<file path="src/rtl/sync_fifo_ctl.sv">
// Single-clock FIFO controller with occupancy count, programmable almost-full/
// almost-empty thresholds, registered or first-word-fall-through read port and
// sticky overflow/underflow flags.
module sync_fifo_ctl #(
    parameter int unsigned DATA_W    = 8,
    parameter int unsigned DEPTH     = 4,
    parameter int unsigned FWFT      = 0,
    parameter int unsigned AFULL_TH  = DEPTH - 1,
    parameter int unsigned AEMPTY_TH = 1
) (
    input  logic                       clk_i,
    input  logic                       rst_i,
    input  logic                       push_i,
    input  logic [DATA_W-1:0]          push_data_i,
    input  logic                       pop_i,
    output logic [DATA_W-1:0]          pop_data_o,
    output logic                       pop_valid_o,
    output logic                       full_o,
    output logic                       empty_o,
    output logic                       almost_full_o,
    output logic                       almost_empty_o,
    output logic [$clog2(DEPTH+1)-1:0] count_o,
    output logic                       overflow_o,
    output logic                       underflow_o,
    input  logic                       clr_err_i
);

    localparam int unsigned PTR_W = (DEPTH > 2) ? $clog2(DEPTH) : 1;
    localparam int unsigned CNT_W = $clog2(DEPTH + 1);

    localparam logic [PTR_W-1:0] LAST_PTR = PTR_W'(DEPTH - 1);
    localparam logic [CNT_W-1:0] FULL_CNT = CNT_W'(DEPTH);
    localparam logic [CNT_W-1:0] AF_CNT   = CNT_W'(AFULL_TH);
    localparam logic [CNT_W-1:0] AE_CNT   = CNT_W'(AEMPTY_TH);

    logic [DATA_W-1:0] mem [DEPTH];
    logic [PTR_W-1:0]  wr_ptr;
    logic [PTR_W-1:0]  rd_ptr;
    logic [CNT_W-1:0]  count_q;
    logic              pop_acc;
    logic              push_acc;

    // Pointer advance with wrap at DEPTH-1 (DEPTH need not be a power of two).
    function automatic logic [PTR_W-1:0] ptr_inc(input logic [PTR_W-1:0] p);
        return (p == LAST_PTR) ? '0 : p + PTR_W'(1);
    endfunction

    // Status flags all derive from the registered occupancy.
    assign empty_o        = (count_q == '0);
    assign full_o         = (count_q == FULL_CNT);
    assign almost_full_o  = (count_q >= AF_CNT);
    assign almost_empty_o = (count_q <= AE_CNT);
    assign count_o        = count_q;

    // A full FIFO still accepts a push when a pop frees a slot in the same cycle.
    assign pop_acc  = pop_i & ~empty_o;
    assign push_acc = push_i & (~full_o | pop_acc);

    // Storage array; contents survive reset, writes are blocked while in reset.
    always_ff @(posedge clk_i) begin
        if (!rst_i && push_acc) begin
            mem[wr_ptr] <= push_data_i;
        end
    end

    // Read/write pointers and occupancy count.
    always_ff @(posedge clk_i) begin
        if (rst_i) begin
            wr_ptr  <= '0;
            rd_ptr  <= '0;
            count_q <= '0;
        end else begin
            if (push_acc) begin
                wr_ptr <= ptr_inc(wr_ptr);
            end
            if (pop_acc) begin
                rd_ptr <= ptr_inc(rd_ptr);
            end
            if (push_acc && !pop_acc) begin
                count_q <= count_q + CNT_W'(1);
            end else if (pop_acc && !push_acc) begin
                count_q <= count_q - CNT_W'(1);
            end
        end
    end

    // Sticky error flags; a new error in the clearing cycle takes priority.
    always_ff @(posedge clk_i) begin
        if (rst_i) begin
            overflow_o  <= 1'b0;
            underflow_o <= 1'b0;
        end else begin
            if (push_i && !push_acc) begin
                overflow_o <= 1'b1;
            end else if (clr_err_i) begin
                overflow_o <= 1'b0;
            end
            if (pop_i && !pop_acc) begin
                underflow_o <= 1'b1;
            end else if (clr_err_i) begin
                underflow_o <= 1'b0;
            end
        end
    end

    if (FWFT != 0) begin : g_fwft
        // Head word is presented directly; pop_i acknowledges it.
        assign pop_data_o  = mem[rd_ptr];
        assign pop_valid_o = ~empty_o;
    end else begin : g_reg
        // Registered read: data and a one-cycle valid pulse follow an accepted pop.
        always_ff @(posedge clk_i) begin
            if (rst_i) begin
                pop_data_o  <= '0;
                pop_valid_o <= 1'b0;
            end else begin
                pop_valid_o <= pop_acc;
                if (pop_acc) begin
                    pop_data_o <= mem[rd_ptr];
                end
            end
        end
    end

endmodule

</file>
<file path="config.mk">
export PLATFORM = ihp-sg13g2
export DESIGN_NAME = sync_fifo_ctl
export DESIGN_NICKNAME = d
export VERILOG_FILES = /design/src/rtl/sync_fifo_ctl.sv
export SDC_FILE = /design/constraint.sdc
export NUM_CORES = 1
export LEC_CHECK = 0
export BUFFER_PORTS_ARGS = -buffer_cell sg13g2_buf_1
export CAP_MARGIN = 20
export CELL_PAD_IN_SITES_DETAIL_PLACEMENT = 1
export CELL_PAD_IN_SITES_GLOBAL_PLACEMENT = 2
export CORE_AREA = 18 18 117 120
export CTS_CLUSTER_DIAMETER = 80
export CTS_CLUSTER_SIZE = 7
export DETAILED_ROUTE_END_ITERATION = 10
export DIE_AREA = 0 0 135 138
export PLACE_DENSITY_LB_ADDON = 0.12
export SLEW_MARGIN = 30
export SYNTH_ARGS = -nofsm -noshare
export SYNTH_HDL_FRONTEND = slang
export SYNTH_SLANG_ARGS = --single-unit
export TNS_END_PERCENT = 20
</file>
<file path="constraint.sdc">
create_clock -name clk_i -period 1.57 [get_ports clk_i]
set_input_delay 0 -clock clk_i [delete_from_list [all_inputs] [get_ports clk_i]]
set_output_delay 0 -clock clk_i [all_outputs]
set_load 0.05 [all_outputs]
</file>
<file path="ihp-sg13g2_excerpts/config.mk">
# Excerpt of ihp-sg13g2/config.mk
# The design's config.mk overrides what is set with ?=.
export DONT_USE_CELLS += \
sg13g2_lgcp_1 \
sg13g2_sighold \
sg13g2_slgcp_1 \
sg13g2_dfrbp_2
export IO_PLACER_V ?= Metal2
export IO_PLACER_H ?= Metal3
export MIN_ROUTING_LAYER    ?= Metal2
export MAX_ROUTING_LAYER    ?= Metal5
</file>
<file path="ihp-sg13g2_excerpts/tech.lef">
# Excerpt of ihp-sg13g2/lef/sg13g2_tech.lef
LAYER Metal1
  TYPE ROUTING ;
  DIRECTION HORIZONTAL ;
  PITCH 0.42 ;
  WIDTH 0.16 ;
END Metal1
LAYER Metal2
  TYPE ROUTING ;
  DIRECTION VERTICAL ;
  PITCH 0.48 ;
  WIDTH 0.20 ;
END Metal2
LAYER Metal3
  TYPE ROUTING ;
  DIRECTION HORIZONTAL ;
  PITCH 0.42 ;
  WIDTH 0.20 ;
END Metal3
LAYER Metal4
  TYPE ROUTING ;
  DIRECTION VERTICAL ;
  PITCH 0.48 ;
  WIDTH 0.20 ;
END Metal4
LAYER Metal5
  TYPE ROUTING ;
  DIRECTION HORIZONTAL ;
  PITCH 0.42 ;
  WIDTH 0.20 ;
END Metal5
# Excerpt of ihp-sg13g2/lef/sg13g2_stdcell.lef
SITE CoreSite
  CLASS CORE ;
  SIZE 0.48 BY 3.78 ;
END CoreSite
</file>
<file path="ihp-sg13g2_excerpts/setRC.tcl">
# Excerpt of ihp-sg13g2/setRC.tcl
# Resistance in kohm and capacitance in pF, per um of wire. Final timing uses extracted values instead.
set_layer_rc -layer Metal2 -resistance 2.53519E-03 -capacitance 1.69121E-04
set_layer_rc -layer Metal3 -resistance 1.54329E-03 -capacitance 1.82832E-04
set_layer_rc -layer Metal4 -resistance 6.31424E-04 -capacitance 1.66454E-04
set_layer_rc -layer Metal5 -resistance 6.84051E-04 -capacitance 8.57431E-05
set_wire_rc -signal -resistance 2.07259E-03 -capacitance 1.73072E-04
set_wire_rc -clock -resistance 2.48603E-03 -capacitance 1.44812E-04
</file>
<file path="ihp-sg13g2_excerpts/cells.lib">
/* Parts of the Liberty data used for synthesis and timing (excerpt, values as in the source). It
   holds, for a selection of cell families, the type with the most total area after synthesis. Some
   cells of the worst setup path after synthesis are included. Delay tables are given for some arcs
   of that path, cut to the rows and columns near its slews and loads. Other cells, attributes and
   tables are omitted. */
/* ihp-sg13g2/lib/sg13g2_stdcell_typ_1p20V_25C.lib */
library (sg13g2_stdcell_typ_1p20V_25C) {
  delay_model : table_lookup;
  capacitive_load_unit (1,pf);
  leakage_power_unit : "1pW";
  time_unit : "1ns";
  voltage_unit : "1V";
  input_threshold_pct_fall : 50;
  input_threshold_pct_rise : 50;
  nom_temperature : 25;
  nom_voltage : 1.2;
  output_threshold_pct_fall : 50;
  output_threshold_pct_rise : 50;
  slew_lower_threshold_pct_fall : 20;
  slew_lower_threshold_pct_rise : 20;
  slew_upper_threshold_pct_fall : 80;
  slew_upper_threshold_pct_rise : 80;
  operating_conditions (sg13g2_stdcell_typ_1p20V_25C) {
    process : 1;
    temperature : 25;
    voltage : 1.2;
  }
  lu_table_template (TIMING_DELAY_7x7ds1) {
    variable_1 : input_net_transition;
    variable_2 : total_output_net_capacitance;
  }
  cell (sg13g2_a21oi_1) {
    area : 9.072;
    cell_leakage_power : 114.477;
    pin (Y) {
      direction : "output";
      function : "!((A1*A2)+B1)";
      max_capacitance : 0.3;
      timing () {
        related_pin : "A2";
        timing_sense : negative_unate;
        timing_type : combinational;
        cell_rise (TIMING_DELAY_7x7ds1) {
          index_1 ("0.0186, 0.0966, 0.174");
          index_2 ("0.001, 0.0234");
          values ( \
            "0.0549455, 0.186451", \
            "0.0831245, 0.219637", \
            "0.100136, 0.247476" \
          );
        }
      }
    }
    pin (A1) {
      direction : "input";
      capacitance : 0.00301392;
    }
    pin (A2) {
      direction : "input";
      capacitance : 0.00304949;
    }
    pin (B1) {
      direction : "input";
      capacitance : 0.00287829;
    }
  }
  cell (sg13g2_buf_4) {
    area : 14.5152;
    pin (X) {
      direction : "output";
      function : "A";
      max_capacitance : 1.2;
      timing () {
        related_pin : "A";
        timing_sense : positive_unate;
        timing_type : combinational;
        cell_fall (TIMING_DELAY_7x7ds1) {
          index_1 ("0.0966, 0.174, 0.3294");
          index_2 ("0.001, 0.0936, 0.156");
          values ( \
            "0.0998451, 0.165055, 0.200625", \
            "0.124525, 0.191821, 0.227359", \
            "0.159644, 0.231784, 0.267445" \
          );
        }
      }
    }
    pin (A) {
      direction : "input";
      capacitance : 0.00370215;
    }
  }
  cell (sg13g2_dfrbpq_1) {
    area : 48.9888;
    cell_leakage_power : 510.516;
    pin (Q) {
      direction : "output";
      function : "IQ";
      max_capacitance : 0.3;
      timing () {
        related_pin : "CLK";
        timing_sense : non_unate;
        timing_type : rising_edge;
        cell_fall (TIMING_DELAY_7x7ds1) {
          index_1 ("0.0186, 0.0966");
          index_2 ("0.039, 0.0648");
          values ( \
            "0.243731, 0.300859", \
            "0.281603, 0.338701" \
          );
        }
      }
    }
    pin (CLK) {
      direction : "input";
      capacitance : 0.00276968;
    }
    pin (D) {
      direction : "input";
      capacitance : 0.00141962;
    }
    pin (RESET_B) {
      direction : "input";
      capacitance : 0.00508666;
    }
    ff (IQ,IQN) {
      clear : "RESET_B'";
      clocked_on : "CLK";
      next_state : "D";
    }
  }
  cell (sg13g2_mux2_1) {
    area : 18.144;
    cell_leakage_power : 246.339;
    pin (X) {
      direction : "output";
      function : "(!S*A0)+(S*A1)";
      max_capacitance : 0.3;
    }
    pin (A0) {
      direction : "input";
      capacitance : 0.00278055;
    }
    pin (A1) {
      direction : "input";
      capacitance : 0.00288461;
    }
    pin (S) {
      direction : "input";
      capacitance : 0.00505031;
    }
  }
  cell (sg13g2_nand2_1) {
    area : 7.2576;
    cell_leakage_power : 81.2456;
    pin (Y) {
      direction : "output";
      function : "!(A*B)";
      max_capacitance : 0.3;
      timing () {
        related_pin : "B";
        timing_sense : negative_unate;
        timing_type : combinational;
        cell_fall (TIMING_DELAY_7x7ds1) {
          index_1 ("0.0186, 0.0966");
          index_2 ("0.001, 0.0234");
          values ( \
            "0.0350609, 0.128175", \
            "0.0596944, 0.16506" \
          );
        }
      }
    }
    pin (A) {
      direction : "input";
      capacitance : 0.00288593;
    }
    pin (B) {
      direction : "input";
      capacitance : 0.00297812;
    }
  }
}
</file>
Cells and area after synthesis, for the excerpt's cell types.
Instances and area: dfrbpq_1 (number 50, area of all instances 2449.4 µm²); mux2_1 (number 32, area of all instances 580.6 µm²); nand2_1 (number 18, area of all instances 130.6 µm²); a21oi_1 (number 12, area of all instances 108.9 µm²); buf_4 (number 7, area of all instances 101.6 µm²); other types (27) (number 62, area of all instances 896.2 µm²); total (number 181, area of all instances 4267.4 µm²).

Slew, load and delay along the worst setup path after synthesis. Ideal clock, no wire load.

Path kind: register to register. Launch clock arrival: 0.0000 ns.

Arcs: dfrbpq_1 (arc CLK->Q, transitions rise->fall, slew at the input 0.0000 ns, load capacitance 0.0590 pF, arc delay 0.2790 ns); buf_4 (arc A->X, transitions fall->fall, slew at the input 0.1847 ns, load capacitance 0.0316 pF, arc delay 0.1493 ns); nor3_2 (arc B->Y, transitions fall->rise, slew at the input 0.0445 ns, load capacitance 0.0641 pF, arc delay 0.3554 ns); nand2b_2 (arc A_N->Y, transitions rise->rise, slew at the input 0.4266 ns, load capacitance 0.0278 pF, arc delay 0.2335 ns); nand2_1 (arc B->Y, transitions rise->fall, slew at the input 0.0831 ns, load capacitance 0.0030 pF, arc delay 0.0647 ns); a21oi_1 (arc A2->Y, transitions fall->rise, slew at the input 0.0635 ns, load capacitance 0.0014 pF, arc delay 0.0736 ns).

Arrival time: 1.1554 ns. Data required time: 1.4435 ns. Slack: 0.2881 ns.

==> impl_metrics.prom <==
# TYPE chip_impl_metric gauge
chip_impl_metric{name="drt-wirelength-per-cell",unit="um"} 24.9
chip_impl_metric{name="finalCritPeriodShare",unit=""} 0.855
chip_impl_metric{name="syn-mean-instance-area",unit="sq um"} 23.6
chip_impl_info{name="synth_area_leaders",value="sg13g2_dfrbpq_1 57%, sg13g2_mux2_1 14%, sg13g2_mux4_1 7.1%"} 1
chip_impl_info{name="crit_path_category",value="flop to flop"} 1
chip_impl_metric{name="grt_first_pass_wirelength",unit="um"} 11300
chip_impl_metric{name="synth_cell_type_count",unit=""} 32
chip_impl_metric{name="detail_route.wirelength.metal2",unit="um"} 3650
chip_impl_metric{name="metal4_wirelength_from_detailed_routing",unit="um"} 57
chip_impl_metric{name="share_of_the_synthesized_area_in_the_top_cell_type",unit=""} 0.574
chip_impl_metric{name="synthToLayoutAreaGrowth",unit="%"} 18.5
chip_impl_info{name="cp_slowest_cell",value="sg13g2_nand3b_1"} 1
chip_impl_metric{name="worst_slew_pin_slew",unit="ns"} 0.608
chip_impl_metric{name="irDropWorstVdd",unit="mV"} 4.27
chip_impl_info{name="critical_path.top_delay_family",value="simple AND/OR/NAND/NOR gates"} 1
chip_impl_metric{name="route.vias.total",unit=""} 1513
chip_impl_metric{name="ant_nets",unit=""} 0
chip_impl_metric{name="combPwrFrac",unit=""} 0.125
chip_impl_metric{name="grt.overflow.total",unit=""} 0
chip_impl_metric{name="critPathMaxStageDelay",unit="ns"} 0.52
chip_impl_metric{name="number_of_cells_upsized_or_downsized_after_cts",unit=""} 0
chip_impl_info{name="critical_path.cell_chain",value="nor2b_2, a21oi_2, nand3b_1, mux2_1"} 1
chip_impl_metric{name="numCtsBuffers",unit=""} 9
chip_impl_metric{name="net-switching-power",unit="uW"} 533
chip_impl_info{name="cts_tree",value="built"} 1
chip_impl_metric{name="initial_utilization",unit=""} 0.441
chip_impl_metric{name="clk_pin_slew",unit="ns"} 0.05
chip_impl_metric{name="timing.clock.skew",unit="ns"} 0.00389
chip_impl_metric{name="synthesized_flop_and_latch_total",unit=""} 50
chip_impl_metric{name="p_seq_frac",unit=""} 0.709
chip_impl_metric{name="mappedNetlistArea",unit="sq um"} 4270
chip_impl_metric{name="core",unit="sq um"} 9670
chip_impl_info{name="setup_repair_after_global_routing_missed_its_margin",value="no"} 1
chip_impl_metric{name="grt_pass1_vias",unit=""} 1728
chip_impl_metric{name="cts.hold.buffers_added",unit=""} 7
chip_impl_metric{name="die_area",unit="sq um"} 18600
chip_impl_metric{name="detailedRoute.firstIterationViolations",unit=""} 46
chip_impl_metric{name="finalWeightedCongestion",unit=""} 0.456
chip_impl_metric{name="synth.yosys.seq_area_share",unit=""} 0.574
chip_impl_info{name="topRoutingLayerUsed",value="Metal4"} 1
chip_impl_metric{name="cts.sinks",unit=""} 50
chip_impl_metric{name="fin_max_slew_vios",unit=""} 0
chip_impl_metric{name="clock_path_buffers",unit=""} 2
chip_impl_metric{name="fp.dieH",unit="um"} 138
chip_impl_metric{name="switching_share",unit=""} 0.176
chip_impl_metric{name="fin_total_pwr",unit="uW"} 3030
chip_impl_metric{name="leakage",unit="uW"} 0.294
chip_impl_metric{name="io_buffer_count",unit=""} 30
chip_impl_metric{name="crit_path_max_fanout",unit=""} 8
chip_impl_info{name="status",value="complete, no violations"} 1
chip_impl_info{name="min-delay-path-class",value="input pin to flop"} 1
chip_impl_metric{name="p_clk_frac",unit=""} 0.166
chip_impl_metric{name="grt_usage",unit=""} 0.0552
chip_impl_metric{name="final-hold-violation-count",unit=""} 0
chip_impl_metric{name="drive_above_1_share",unit=""} 0.0707
chip_impl_metric{name="finalWirelength",unit="um"} 7040
chip_impl_metric{name="critical_path.n_buffers_inverters",unit=""} 0
chip_impl_metric{name="fin_tns_setup",unit="ns"} 0
chip_impl_info{name="netlist.top_cell.by_area",value="sg13g2_dfrbpq_1"} 1
chip_impl_metric{name="maximum_number_of_pins_on_one_net_before_global_route_repair",unit=""} 9
chip_impl_metric{name="clock_latency",unit="ns"} 0.23
chip_impl_metric{name="finalCriticalPeriod",unit="ns"} 1.34
chip_impl_info{name="cts.root.buffer_cell",value="sg13g2_buf_4"} 1
chip_impl_metric{name="power_report.internal_total",unit="uW"} 2500
chip_impl_metric{name="post_cts.repair.setup_buffers",unit=""} 0
chip_impl_metric{name="critical_path_required",unit="ns"} 1.68
chip_impl_info{name="timing.critical_path.to_type",value="flop"} 1
chip_impl_metric{name="remaining_drc_errors",unit=""} 0
chip_impl_metric{name="synth_warnings",unit=""} 1
chip_impl_metric{name="die-width",unit="um"} 135
chip_impl_metric{name="antenna_found_initial",unit=""} 0
chip_impl_metric{name="max_freq",unit="MHz"} 745
chip_impl_metric{name="finalNetCount",unit=""} 292
chip_impl_info{name="critical_path.startpoint_type",value="flop"} 1
chip_impl_metric{name="synthesis.instances",unit=""} 181
chip_impl_metric{name="tapCellCount",unit=""} 0
chip_impl_metric{name="timing.slew.headroom",unit=""} 0.758
chip_impl_metric{name="metal3_wirelength",unit="um"} 3340
chip_impl_metric{name="cp.arrival",unit="ns"} 1.45
chip_impl_metric{name="ios",unit=""} 31
chip_impl_metric{name="row_count",unit=""} 26
chip_impl_metric{name="setup_viol_count_final",unit=""} 0
chip_impl_metric{name="drt_pass1_iterations",unit=""} 4
chip_impl_metric{name="num_antenna_cells",unit=""} 0
chip_impl_metric{name="power_density",unit="nW/um^2"} 600
chip_impl_metric{name="dp_hpwl",unit="um"} 5150
chip_impl_metric{name="cap_violations",unit=""} 0
chip_impl_metric{name="drv_fanout",unit=""} 0
chip_impl_metric{name="clock_tree.htree_level_count",unit=""} 3
chip_impl_metric{name="vias_per_std_cell",unit=""} 5.35
==> cell type report <==
class                   count  area, sq um
repair buffers             49          439
fillers                   605         4610
tie cells                  50          363
clock inverters             6         32.7
multi-input cells         115         1620
inverters                   4         21.8
flip-flops and latches     50         2450
clock buffers               9          131
==> cells by family (layout without fill, tap and decap cells) <==
| family | count (synthesis) | count (layout) | share of synthesized area |
|---|---|---|---|
| DFF | 50 | 50 | 0.574 |
| and+or+nand+nor | 49 | 49 | 0.104 |
| AOI/OAI and AO/OA | 21 | 21 | 0.0510 |
| muxes | 40 | 40 | 0.207 |
| other | 1 | 50 | 0.00170 |
| xor gates and xnor gates | 5 | 5 | 0.0170 |
| buffers and inverters | 15 | 68 | 0.0446 |
==> cells in the mapped netlist <==
cell type        number
sg13g2_a21o_1         2
sg13g2_a21oi_1       12
sg13g2_a21oi_2        2
sg13g2_a221oi_1       1
sg13g2_a22oi_1        2
sg13g2_and2_1         1
sg13g2_and4_2         1
sg13g2_buf_1          3
sg13g2_buf_16         1
sg13g2_buf_4          7
sg13g2_dfrbpq_1      50
sg13g2_inv_1          4
sg13g2_mux2_1        32
sg13g2_mux4_1         8
sg13g2_nand2_1       18
sg13g2_nand2_2        1
sg13g2_nand2b_1       1
sg13g2_nand2b_2       2
sg13g2_nand3_1        1
sg13g2_nand3b_1       4
sg13g2_nor2_1        12
sg13g2_nor2_2         2
sg13g2_nor2b_1        1
sg13g2_nor2b_2        1
sg13g2_nor3_1         1
sg13g2_nor3_2         1
sg13g2_nor4_1         1
sg13g2_o21ai_1        2
sg13g2_or3_1          1
sg13g2_tiehi          1
sg13g2_xnor2_1        4
sg13g2_xor2_1         1
==> worst reg2reg max path, delay by kind of cell (launching register included) <==
family             cells  stage delay (ns)
and+or+nand+nor        2             0.64
muxes                  1             0.25
DFF                    1             0.23
AOI/OAI and AO/OA      1             0.11
==> sequential cells by signal, indices dropped and copies added (netlist names) <==
register,cells
mem,32
pop_data_o,8
pop_valid_o,1
overflow_o,1
underflow_o,1
rd_ptr,2
wr_ptr,2
count_o,3
==> final timing paths <==
check | start | cells after the start | slack [ns] | endpoint
worst max-delay path | count_o[2] | 4 | 0.23 | mem[2][5]
worst min-delay path | pop_i | 3 | 0.08 | underflow_o
worst max register to register | count_o[2] | 4 | 0.23 | mem[2][5]
worst min register to register | pop_data_o[4] | 2 | 0.30 | pop_data_o[4]
==> routing by layer <==
metal   up-vias  global-route usage
Metal2      676               0.124
Metal3        6              0.0975
Metal4        0             0.00196
Metal5        -                   0
Metal1      831                   -
==> cells in the final DEF (no fill, tap or decap), types with 8 or more instances in the layout <==
cell type and instances:
sg13g2_dfrbpq_1 50, sg13g2_buf_4 9, sg13g2_a21oi_1 12, sg13g2_mux4_1 8, sg13g2_buf_1 39, sg13g2_nand2_1 18
sg13g2_inv_1 10, sg13g2_tiehi 50, sg13g2_nor2_1 12, sg13g2_mux2_1 32, sg13g2_dlygate4sd3_1 9
==> stage by stage <==
stage / hold slack [ns] / utilization / area (sq um) / setup WS (ns) / instances
after CTS: 0.00443 / 0.520 / 5020 / 0.164 / 281
after detailed placement: 0.239 / 0.491 / 4750 / 0.181 / 259
after floorplan: 0.131 / - / 4620 / 0.288 / 230
final: 0.0843 / 0.523 / 5060 / 0.228 / 283
after global routing: 0.0957 / 0.523 / 5060 / 0.0772 / 283
after global placement: 0.240 / 0.491 / 4750 / 0.221 / 259
==> power by group through the flow <==
| stage | logic [uW] | clock network, uW | registers (uW) |
|---|---|---|---|
| final | 381 | 502 | 2150 |
| after global routing | 421 | 581 | 2170 |
| after CTS | 382 | 530 | 2150 |
| after detailed placement | 369 | 0 | 2180 |
| after global placement | 363 | 0 | 2170 |
| after floorplan | 278 | 0 | 2170 |
Note: power is estimated with default switching activity, not from simulation.
